==> src/rtl/audio_capture_recorder.sv <==
// Records one CODEC channel into a 16-bit RAM from address 0, draining the CODEC in every state.
// Optional rounding/saturation of the 24->16 bit conversion: define AUDIO_REC_ROUND_SAT_EN.
module audio_capture_recorder #(
  parameter int ADDR_W = 16,
  parameter int DEPTH  = 52612,
  parameter int DECIM  = 1
) (
  input  logic              clk,
  input  logic              reset_n,
  input  logic              start,
  input  logic              stop,
  input  logic              channel_sel,
  input  logic              read_ready,
  input  logic [23:0]       readdata_left,
  input  logic [23:0]       readdata_right,
  output logic              read,
  output logic [ADDR_W-1:0] mem_addr,
  output logic [15:0]       mem_wdata,
  output logic              mem_we,
  output logic              busy,
  output logic              done,
  output logic [ADDR_W-1:0] word_count
);

  localparam int CNT_W = (DECIM > 1) ? $clog2(DECIM) : 1;
  localparam logic [ADDR_W-1:0] LAST_ADDR = ADDR_W'(DEPTH - 1);
  localparam logic [CNT_W-1:0]  LAST_CNT  = CNT_W'(DECIM - 1);

  typedef enum logic [1:0] {IDLE, ARM, CAPTURE, DONE} state_t;

  state_t           state;
  logic [CNT_W-1:0] decim_cnt;
  logic             last_write;
  logic             accept_p0;

`ifdef AUDIO_REC_ROUND_SAT_EN
  logic signed [8:0] sample_p0;
  logic [6:0]        unused_lsbs;

  // Round half up on bit 7; only the positive end can overflow.
  function automatic logic [15:0] round_sat(input logic [16:0] s);
    logic signed [16:0] sum;
    sum = $signed({s[16], s[16:1]}) + $signed({16'd0, s[0]});
    if (sum > 17'sd32767)
      return 16'h7FFF;
    else
      return sum[15:0];
  endfunction

  logic [16:0] sel_hi;
  assign sel_hi      = channel_sel ? readdata_right[23:7] : readdata_left[23:7];
  assign unused_lsbs = readdata_left[6:0] ^ readdata_right[6:0];
  assign sample_p0   = '0;
`else
  logic [7:0] unused_lsbs;

  function automatic logic [15:0] round_sat(input logic [15:0] s);
    return s;
  endfunction

  logic [15:0] sel_hi;
  assign sel_hi      = channel_sel ? readdata_right[23:8] : readdata_left[23:8];
  assign unused_lsbs = readdata_left[7:0] ^ readdata_right[7:0];
`endif

  // A write finishing at the last address ends the recording; no sample is taken on that edge.
  assign last_write = mem_we && (mem_addr == LAST_ADDR);
  assign accept_p0  = read && !stop && !last_write;

  always_ff @(posedge clk or negedge reset_n) begin
    if (!reset_n) begin
      state      <= IDLE;
      read       <= 1'b0;
      mem_we     <= 1'b0;
      mem_addr   <= '0;
      mem_wdata  <= '0;
      word_count <= '0;
      decim_cnt  <= '0;
    end else begin
      read   <= read_ready & ~read;
      mem_we <= 1'b0;
      case (state)
        IDLE: begin
          if (start && !stop)
            state <= ARM;
        end
        ARM: begin
          mem_addr   <= '0;
          word_count <= '0;
          decim_cnt  <= '0;
          state      <= CAPTURE;
        end
        CAPTURE: begin
          // Write stage: the word presented this cycle is committed at this edge.
          if (mem_we) begin
            word_count <= word_count + ADDR_W'(1);
            if (mem_addr != LAST_ADDR)
              mem_addr <= mem_addr + ADDR_W'(1);
          end
          if (stop || last_write)
            state <= DONE;
          // Capture stage: latch the selected channel on the edge ending a read cycle.
          if (accept_p0) begin
            decim_cnt <= (decim_cnt == LAST_CNT) ? '0 : decim_cnt + CNT_W'(1);
            if (decim_cnt == '0) begin
              mem_we    <= 1'b1;
              mem_wdata <= round_sat(sel_hi);
            end
          end
        end
        DONE: begin
          if (start)
            state <= ARM;
        end
        default: state <= IDLE;
      endcase
    end
  end

  assign busy = (state == ARM) || (state == CAPTURE);
  assign done = (state == DONE);

endmodule
==> config.mk <==
export PLATFORM = ihp-sg13g2
export DESIGN_NAME = audio_capture_recorder
export DESIGN_NICKNAME = d
export VERILOG_FILES = /design/src/rtl/audio_capture_recorder.sv
export SDC_FILE = /design/constraint.sdc
export NUM_CORES = 1
export LEC_CHECK = 0
export BUFFER_PORTS_ARGS = -buffer_cell sg13g2_buf_2
export CAP_MARGIN = 20
export CORE_AREA = 17 17 146 117
export DETAILED_ROUTE_END_ITERATION = 16
export DIE_AREA = 0 0 163 134
export HOLD_SLACK_MARGIN = 0.03
export PLACE_DENSITY = 0.64
export SLEW_MARGIN = 20
export SYNTH_ARGS = -nofsm -noshare
export SYNTH_HDL_FRONTEND = slang
export SYNTH_SLANG_ARGS = --single-unit
==> constraint.sdc <==
create_clock -name clk -period 1.4 [get_ports clk]
set_input_delay 0.07 -clock clk [delete_from_list [all_inputs] [get_ports clk]]
set_output_delay 0.07 -clock clk [all_outputs]
set_load 0.01 [all_outputs]
==> results of run 1 <==
[synth_stat cells]
master,number
buf_2,4
o21ai_1,14
nand2_1,19
xnor2_1,2
and2_1,8
and3_1,1
and4_1,3
nand3b_1,5
mux2_1,38
inv_1,7
xor2_1,9
nor4_1,1
a221oi_1,2
a21oi_1,12
a21o_1,2
nor2_1,28
nand3_1,23
nor2_2,1
nor2b_1,3
or3_1,5
nand2b_1,2
dfrbpq_1,52
buf_8,2
buf_4,1
nor3_2,1
nor4_2,2
buf_1,4
nor3_1,1
or2_1,2
nand4_1,7
[final cells by class]
type	instances	area share (%)
Sequential cell	52	42.1
Multi-Input combinational cell	191	36.0
Inverter	7	0.630
Clock inverter	4	0.360
Timing Repair Buffer	127	18.7
Clock buffer	9	2.16
[metal layers]
layer | global-route usage, % | vias to the layer above | share of wire [%]
Metal4 | 0 | 0 | 0.80
Metal1 | - | 1213 | -
Metal3 | 11.4 | 19 | 50
Metal2 | 14.3 | 980 | 49
Metal5 | 0 | - | 0
[per-stage QoR]
stage               cell area, µm²  setup WS [ps]  hold WS (ps)
floorplan                     4890            220           142
global placement              5850            119           220
detailed placement            5850           99.8           215
CTS                           6040           93.0          59.9
global route                  6040           3.56          50.6
finish                        6040            133          65.4
[repair_timing]
item / CTS / global route
resized for setup: 0 / 2
hold buffers: 2 / 0
setup endpoints to repair: 0 / 13
endpoints found under the hold margin: 3 / 0
[worst max path at each step]
stage / slack, ps / cells after the start / end / startpoint
global placement: 120 / 6 / mem_wdata[12]$_DFFE_PN0P_ / mem_addr[5]$_DFFE_PN0P_
floorplan: 220 / 7 / mem_wdata[0]$_DFFE_PN0P_ / mem_addr[0]$_DFFE_PN0P_
CTS: 90 / 6 / mem_wdata[14]$_DFFE_PN0P_ / mem_addr[6]$_DFFE_PN0P_
global route: 4 / 6 / mem_wdata[7]$_DFFE_PN0P_ / mem_addr[6]$_DFFE_PN0P_
detailed placement: 100 / 6 / mem_wdata[14]$_DFFE_PN0P_ / mem_addr[5]$_DFFE_PN0P_
finish: 130 / 6 / mem_wdata[7]$_DFFE_PN0P_ / mem_addr[6]$_DFFE_PN0P_
[flip-flops by register name, indices dropped and copies added, names as in the netlist]
register	count
mem_we	1
mem_addr	16
mem_wdata	16
state	2
word_count	16
read	1
[kinds of logic after synthesis]
family          synth area share (%)
compound gates                  5.94
xor+xnor                        3.27
buf+inv                         3.38
flops                           52.1
mux                             14.1
simple gates                    21.2
[power groups by stage]
stage                     registers [W]  logic, W  clock network [W]
after floorplan                 0.00253  0.000392                  0
after global placement          0.00250  0.000803                  0
after detailed placement        0.00250  0.000814                  0
after CTS                       0.00247  0.000815           0.000590
after global routing            0.00249  0.000885           0.000656
final                           0.00247  0.000801           0.000569
==> flow_summary_export.csv, run 1 <==
group,metric,value,unit
pwr,p_leak,410,nW
sta,relSlewSlack,86.7,%
pwr,p_int,0.00303,W
worst_setup_path,max_stage_delay,230,ps
floorplanning,die_area,21800,µm²
synth,ys_warn_count,1,
final_layout,multi_input_area,2180,µm²
drt,drt-vias-per-instance,5.67,
clock_network,numCtsBuffers,9,
worst_setup_path,crit_slowest_cell,"dfrbpq_1",
floorplanning,ios,106,
clock_network,htreeDepth,3,
synth,synth_top_area_share,52.1,%
grt,grt_pass1_vias,2408,
worst_setup_path,worstSetupPathType,"flop to flop",
grt,antenna_found_initial,0,
synth,synth.area.top_cells,"dfrbpq_1 52%, mux2_1 14%, nand3_1 4.3%",
synth,syn_area_per_cell,18.7,µm²
worst_setup_path,regToRegSetupSlack,130,ps
status,status,"finished clean",
drt,antenna_left,0,
grt,grt.total_usage,6.37,%
sta,drv_fanout,0,
sta,rsz0062_at_grt,"no",
final_layout,layout_commonest_cell,"buf_2",
pwr,p_switching,0.000806,W
floorplanning,nWellTaps,0,
worst_setup_path,cp-end-kind,"flop",
synth,syn_area,4890,µm²
flow_run,maxCapViolCount,0,
drt,avgRoutedWirePerCell,25.5,µm
worst_setup_path,r2r_start,"mem_addr[6]$_DFFE_PN0P_",
pwr,irDropWorstVdd,0.00586,V
placed_design,gp_congestion,0.591,
pwr,p_total,0.00384,W
clock_network,clkTransAtPathRegs,50,ps
final_layout,fin_nets,442,
pwr,p_comb_share,20.9,%
final_layout,utilization,49.7,%
pwr,power_per_cell_area,635,nW/µm²
sta,drv_slew,0,
sta,fin_skew,7.12,ps
final_layout,diodes,0,
sta,clock.fmax,0.789,GHz
floorplanning,initial_core_util,40.2,%
worst_setup_path,r2r_end,"mem_wdata[7]$_DFFE_PN0P_",
final_layout,area_growth,23.6,%
final_layout,seq_area,2550,µm²
worst_setup_path,critPathTopFamily,"simple AND/OR/NAND/NOR gates",
final_layout,drive_gt1_share,27.4,%
worst_setup_path,path_cells,"nor4_2, and4_1, nand3_1, nand4_1, buf_1, mux2_1",
sta,tightest_slew,334,ps
sta,hold_violations,0,
final_layout,nFillCells,727,
clock_network,cts.sinks,52,
placed_design,dp_hpwl,8030,µm
drt,metal4WireLength,80,µm
placed_design,place_inst,375,
drt,drc,0,
clock_network,cts_setup_buffers,0,
clock_network,cts_tree,"done",
worst_setup_path,arrival,1390,ps
sta,tns,0,ps
synth,yosys.cell_types.count,30,
synth,synth-seq-cells,52,
worst_setup_path,rr_worst_depth,6,
sta,finalSetupViolations,0,
drt,dr.pass1.iters,4,
drt,drt-metal2-wl,4890,µm
final_layout,layoutNonFillerInstCount,390,
final_layout,final_cell_mix,"92 x buf_2, 52 x dfrbpq_1, 38 x mux2_1",
sta,post-route-min-period,1270,ps
synth,yosysSeqAreaShare,52.1,%
drt,dr_total_vias,2212,
pwr,p_seq_share,64.3,%
hold_path,hp-class,"input pin to async pin",
synth,synth_fp_nets,315,
clock_network,clk_latency,240,ps
floorplanning,fp.coreArea,12200,µm²
grt,grt_max_degree,9,
drt,drt_iter0_drc,120,
worst_setup_path,worst_setup_path_start_kind,"flop",
clock_network,cts.path.max_buffers,2,
synth,syn_inst,261,
synth,synth_top_area_cell,"dfrbpq_1",
drt,wl_metal3,4980,µm
floorplanning,fp.dieH,134,µm
pwr,switching_share,21.0,%
grt,overflow,0,
floorplanning,std_cell_rows,25,
placed_design,portBuffers,89,
floorplanning,die_w,163,µm
worst_setup_path,worst_ep_required_time,1520,ps
pwr,p_clk_share,14.8,%
worst_setup_path,worstPathMaxFanout,5,
drt,finalWirelength,9960,µm
clock_network,root_buffer,"buf_4",
sta,post-route-period-util,90.5,%
worst_setup_path,critPathBufInv,1,
grt,grt_pass1_wl,15500,µm
Note: power is estimated with default switching activity, not from simulation.
==> inputs of run 2 (changes only) <==
--- a/config.mk
+++ b/config.mk
@@ -11,7 +11,7 @@
 export DETAILED_ROUTE_END_ITERATION = 16
 export DIE_AREA = 0 0 163 134
 export HOLD_SLACK_MARGIN = 0.03
-export PLACE_DENSITY = 0.64
+export PLACE_DENSITY = 0.72
 export SLEW_MARGIN = 20
 export SYNTH_ARGS = -nofsm -noshare
 export SYNTH_HDL_FRONTEND = slang
==> run 2 against run 1 <==
  * Clock skew down 0.86 ps
  * Sequential share of layout area down 0.088 points
  * Via count increased by 0.81%
  * Fmax fell by 0.29%
  * Cell area up 0.21%
  * First-iteration DRC count up 8.3%
  * Cell count rose by 0.26%
  * Clock power down 2%
  * Sequential cell count did not move
  * Critical path depth is the same
  * Global-route usage decreased by 0.14 points
  * Critical endpoint is now mem_wdata[1]$_DFFE_PN0P_
  * Largest cell class unchanged
  * Largest power group unchanged
  * Highest routed layer unchanged
==> flow_summary_export.csv, run 2 (synthesized netlist as in run 1, its figures left out) <==
group,metric,value,unit
grt,grt_pass1_vias,2413,
drt,dr.pass1.iters,4,
pwr,irDropWorstVdd,0.00938,V
worst_setup_path,max_stage_delay,220,ps
drt,finalWirelength,9790,µm
pwr,p_leak,409,nW
drt,drt-vias-per-instance,5.70,
final_layout,final_cell_mix,"90 x buf_2, 52 x dfrbpq_1, 38 x mux2_1",
worst_setup_path,worstPathMaxFanout,8,
worst_setup_path,crit_slowest_cell,"dfrbpq_1",
worst_setup_path,arrival,1390,ps
floorplanning,ios,106,
sta,relSlewSlack,86.9,%
worst_setup_path,path_cells,"nor4_2, and4_1, nand3_1, nand4_1, buf_4, mux2_1",
sta,post-route-period-util,90.8,%
clock_network,clkTransAtPathRegs,50,ps
final_layout,reg.largest.list,"mem_addr: 16 flops, mem_wdata: 16 flops, word_count: 16 flops",
worst_setup_path,worst_ep_required_time,1520,ps
worst_setup_path,cp-end-kind,"flop",
drt,avgRoutedWirePerCell,25.0,µm
grt,grt_max_degree,9,
sta,post-route-min-period,1270,ps
grt,grt.total_usage,6.23,%
sta,drv_slew,0,
sta,fin_skew,6.27,ps
drt,drt_iter0_drc,130,
drt,drc,0,
grt,overflow,0,
flow_run,maxCapViolCount,0,
clock_network,cts.path.max_buffers,2,
floorplanning,std_cell_rows,25,
drt,antenna_left,0,
final_layout,diodes,0,
floorplanning,initial_core_util,40.2,%
worst_setup_path,cp_num_cells,6,
sta,tightest_slew,329,ps
sta,tns,0,ps
worst_setup_path,critPathTopFamily,"simple AND/OR/NAND/NOR gates",
placed_design,portBuffers,89,
grt,grt_pass1_wl,15300,µm
final_layout,design_area,6060,µm²
clock_network,clk_latency,230,ps
final_layout,fin_nets,443,
floorplanning,die_area,21800,µm²
drt,dr_total_vias,2230,
final_layout,nFillCells,732,
hold_path,hp-class,"input pin to flop",
clock_network,cts.sinks,52,
final_layout,multi_input_area,2180,µm²
final_layout,drive_gt1_share,27.4,%
placed_design,gp_congestion,0.603,
clock_network,root_buffer,"buf_4",
placed_design,post_dp_cell_area,5850,µm²
worst_setup_path,worstSetupPathType,"flop to flop",
floorplanning,nWellTaps,0,
clock_network,cts_setup_buffers,0,
worst_setup_path,critPathBufInv,1,
floorplanning,fp.dieH,134,µm
grt,antenna_found_initial,0,
placed_design,dp_hpwl,7970,µm
worst_setup_path,rr_worst_depth,6,
sta,hold_violations,0,
final_layout,area_growth,23.9,%
final_layout,seq_area,2550,µm²
sta,rsz0062_at_grt,"no",
clock_network,numCtsBuffers,9,
clock_network,htreeDepth,3,
worst_setup_path,regToRegSetupSlack,130,ps
clock_network,cts_tree,"done",
pwr,power_per_cell_area,632,nW/µm²
hold_path,whs_path_depth,4,
floorplanning,fp.coreArea,12200,µm²
sta,clock.fmax,0.787,GHz
floorplanning,die_w,163,µm
status,status,"finished clean",
sta,drv_fanout,0,
worst_setup_path,worst_setup_path_start_kind,"flop",
final_layout,layout_commonest_cell,"buf_2",
sta,finalSetupViolations,0,
[run 2: cell type report]
cell class | instances | area share, %
clock buffer | 9 | 2.16
sequential | 52 | 42.1
clock inverter | 4 | 0.359
timing repair buffer | 128 | 18.7
inverter | 7 | 0.629
multi-input combinational | 191 | 36.1
[run 2: worst paths after layout]
path,end,from
min in group asynchronous,mem_wdata[10]$_DFFE_PN0P_,reset_n
worst max-delay path,mem_wdata[1]$_DFFE_PN0P_,mem_addr[5]$_DFFE_PN0P_
worst max register to register,mem_wdata[1]$_DFFE_PN0P_,mem_addr[5]$_DFFE_PN0P_
worst min-delay path,state[0]$_DFFE_PN0P_,stop
max in group asynchronous,mem_addr[11]$_DFFE_PN0P_,reset_n
worst min register to register,read$_DFF_PN0_,read$_DFF_PN0_
[run 2: tightest hold or removal path, delay by kind of cell]
kind	cells	cell delay [ps]
AOI/OAI and AO/OA	1	80
buffers and inverters	1	50
and+or+nand+nor	2	80
[run 2: routing by layer]
metal   global-route usage (%)  wire length [µm]  up-vias
Metal1                       -                 -     1217
Metal2                    12.9              4390     1002
Metal3                    12.0              5350       11
Metal4                       0                45        0
Metal5                       0                 0        -
[run 2: timing repair]
action,CTS,global route
hold buffers,3,0
endpoints found under the hold margin,4,0
resized for setup,0,2
endpoints found under the setup margin,0,16
[run 2: per-stage QoR]
step	hold slack [ps]	worst slack (ps)	utilization (%)	std cells	total power, W
after global placement	214	130	48.1	375	0.00330
after CTS	65.4	87.9	49.7	391	0.00386
final	81.9	129	49.8	391	0.00383
after global routing	75.0	5.57	49.8	391	0.00401
after detailed placement	219	109	48.1	375	0.00331
after floorplan	142	220	-	261	0.00292
[run 2: report_power, final]
group          internal (W)  switching, W
clock network      0.000245      0.000313
registers           0.00237     0.0000953
logic              0.000414      0.000390
==> inputs of run 3 (changes only) <==
--- a/config.mk
+++ b/config.mk
@@ -7,9 +7,9 @@
 export LEC_CHECK = 0
 export BUFFER_PORTS_ARGS = -buffer_cell sg13g2_buf_2
 export CAP_MARGIN = 20
-export CORE_AREA = 17 17 146 117
+export CORE_AREA = 18 18 147 118
 export DETAILED_ROUTE_END_ITERATION = 16
-export DIE_AREA = 0 0 163 134
+export DIE_AREA = 0 0 165 136
 export HOLD_SLACK_MARGIN = 0.03
 export PLACE_DENSITY = 0.72
 export SLEW_MARGIN = 20
==> run 3 against run 2 <==
  * Critical path depth shrank 1
  * Clock power hardly changed
  * Fmax is 0.66% lower
  * Sequential power is essentially flat
==> flow_summary_export.csv, run 3 (synthesized netlist as in run 1, its figures left out) <==
group,metric,value,unit
status,status,"finished clean",
final_layout,drive_gt1_share,27.6,%
final_layout,nFillCells,771,
worst_setup_path,worst_setup_path_start_kind,"flop",
sta,finalWorstSetupSlack,121,ps
pwr,p_clk_share,14.6,%
sta,drv_fanout,0,
final_layout,layout_commonest_cell,"buf_2",
clock_network,cts.sinks,52,
pwr,p_switching,0.000810,W
grt,grt_pass1_wl,15400,µm
pwr,irDropWorstVdd,0.00488,V
drt,avgRoutedWirePerCell,26.3,µm
sta,post-route-period-util,91.4,%
final_layout,final_cell_mix,"91 x buf_2, 52 x dfrbpq_1, 38 x mux2_1",
floorplanning,nWellTaps,0,
final_layout,reg.largest.list,"mem_addr: 16 flops, mem_wdata: 16 flops, word_count: 16 flops",
final_layout,area_growth,23.5,%
grt,grt.total_usage,6.27,%
worst_setup_path,worstSetupPathType,"flop to flop",
placed_design,gp_congestion,0.608,
worst_setup_path,max_stage_delay,330,ps
worst_setup_path,worst_ep_required_time,1500,ps
drt,drt-vias-per-instance,5.82,
floorplanning,die_w,165,µm
pwr,p_seq_share,64.3,%
worst_setup_path,cp-end-kind,"flop",
grt,grt_pass1_vias,2350,
floorplanning,std_cell_rows,26,
placed_design,portBuffers,89,
clock_network,numCtsBuffers,9,
pwr,p_leak,439,nW
drt,drc,0,
pwr,p_int,0.00303,W
grt,overflow,0,
flow_run,maxCapViolCount,0,
drt,finalWirelength,10200,µm
sta,drv_slew,0,
floorplanning,die_area,22400,µm²
clock_network,cts.path.max_buffers,2,
clock_network,htreeDepth,3,
hold_path,hp-class,"input pin to async pin",
sta,relSlewSlack,87.2,%
sta,finalSetupViolations,0,
sta,hold_violations,0,
sta,clock.fmax,0.782,GHz
sta,fin_skew,6.92,ps
pwr,p_comb_share,21.1,%
grt,grt_max_degree,9,
floorplanning,initial_core_util,38.7,%
drt,dr.pass1.iters,4,
grt,antenna_found_initial,0,
placed_design,dp_hpwl,8120,µm
worst_setup_path,arrival,1380,ps
clock_network,root_buffer,"buf_4",
drt,dr_total_vias,2259,
drt,drt_iter0_drc,114,
sta,post-route-min-period,1280,ps
worst_setup_path,path_cells,"nand4_1, nor3_1, nand3_1, xor2_1, o21ai_1",
sta,tightest_slew,322,ps
clock_network,clk_latency,230,ps
floorplanning,fp.coreArea,12600,µm²
final_layout,fin_nets,440,
drt,antenna_left,0,
pwr,power_per_cell_area,636,nW/µm²
clock_network,clkTransAtPathRegs,50,ps
pwr,p_total,0.00384,W
clock_network,cts_tree,"done",
floorplanning,fp.dieH,136,µm
floorplanning,ios,106,
final_layout,diodes,0,
placed_design,pre_cts_ws,79.8,ps
worst_setup_path,crit_slowest_cell,"nor3_1",
pwr,switching_share,21.1,%
worst_setup_path,worstPathMaxFanout,6,
run 3: worst max-delay path: cells and delay by family, from the launching register on:
kind | cells | cell delay (ps)
simple gates | 3 | 700
flops | 1 | 240
compound gates | 1 | 80
xor+xnor | 1 | 120
run 3: path summary, 6_finish.rpt:
check	to	slack, ps	cells past startpoint	from
max in group asynchronous	mem_wdata[0]$_DFFE_PN0P_	910	3	reset_n
setup reg to reg	word_count[11]$_DFFE_PN0P_	120	5	word_count[0]$_DFFE_PN0P_
min in group clk	state[0]$_DFFE_PN0P_	90	4	stop
hold reg to reg	read$_DFF_PN0_	280	1	read$_DFF_PN0_
setup / recovery	word_count[11]$_DFFE_PN0P_	120	5	word_count[0]$_DFFE_PN0P_
hold / removal	mem_addr[10]$_DFFE_PN0P_	70	1	reset_n
run 3: routing by layer:
| metal | routed length, µm | track usage (%) | share of wire (%) | up-vias |
|---|---|---|---|---|
| Metal1 | - | - | - | 1210 |
| Metal5 | 0 | 0 | 0 | - |
| Metal4 | 211 | 0 | 2.1 | 0 |
| Metal3 | 5350 | 11.7 | 53 | 39 |
| Metal2 | 4620 | 13.5 | 45 | 1010 |
run 3: power by group through the flow:
| stage | Clock, W | Sequential (W) | Combinational, W |
|---|---|---|---|
| 2_1_floorplan | 0 | 0.00253 | 0.000392 |
| 3_3_place_gp | 0 | 0.00250 | 0.000802 |
| 3_5_place_dp | 0 | 0.00250 | 0.000816 |
| 4_1_cts | 0.000588 | 0.00247 | 0.000820 |
| 5_1_grt | 0.000644 | 0.00250 | 0.000897 |
| 6_report | 0.000562 | 0.00247 | 0.000810 |
run 3: layout make-up:
type                       instances  area [µm²]  area share (%)
clock buffer                       9         131            2.16
sequential                        52        2550            42.2
timing repair buffer             125        1120            18.6
clock inverter                     4        21.8           0.361
multi-input combinational        191        2180            36.0
inverter                           7        38.1           0.631
run 3: stage by stage:
step                instance area (µm²)  utilization, %  hold WS (ps)  TNS, ps  cells
floorplan                          4890               -           142        0    261
global route                       6030            47.7          62.9    -4.14    388
detailed placement                 5820            46.0           222        0    369
global placement                   5820            46.0           216        0    369
finish                             6030            47.7          74.5        0    388
CTS                                6000            47.5          72.9        0    384
run 3: timing repair:
action | CTS | global route
hold buffers | 2 | 0
setup buffers | 0 | 4
gates resized for setup | 0 | 1
endpoints found under the hold margin | 3 | 0
endpoints found under the setup margin | 0 | 16
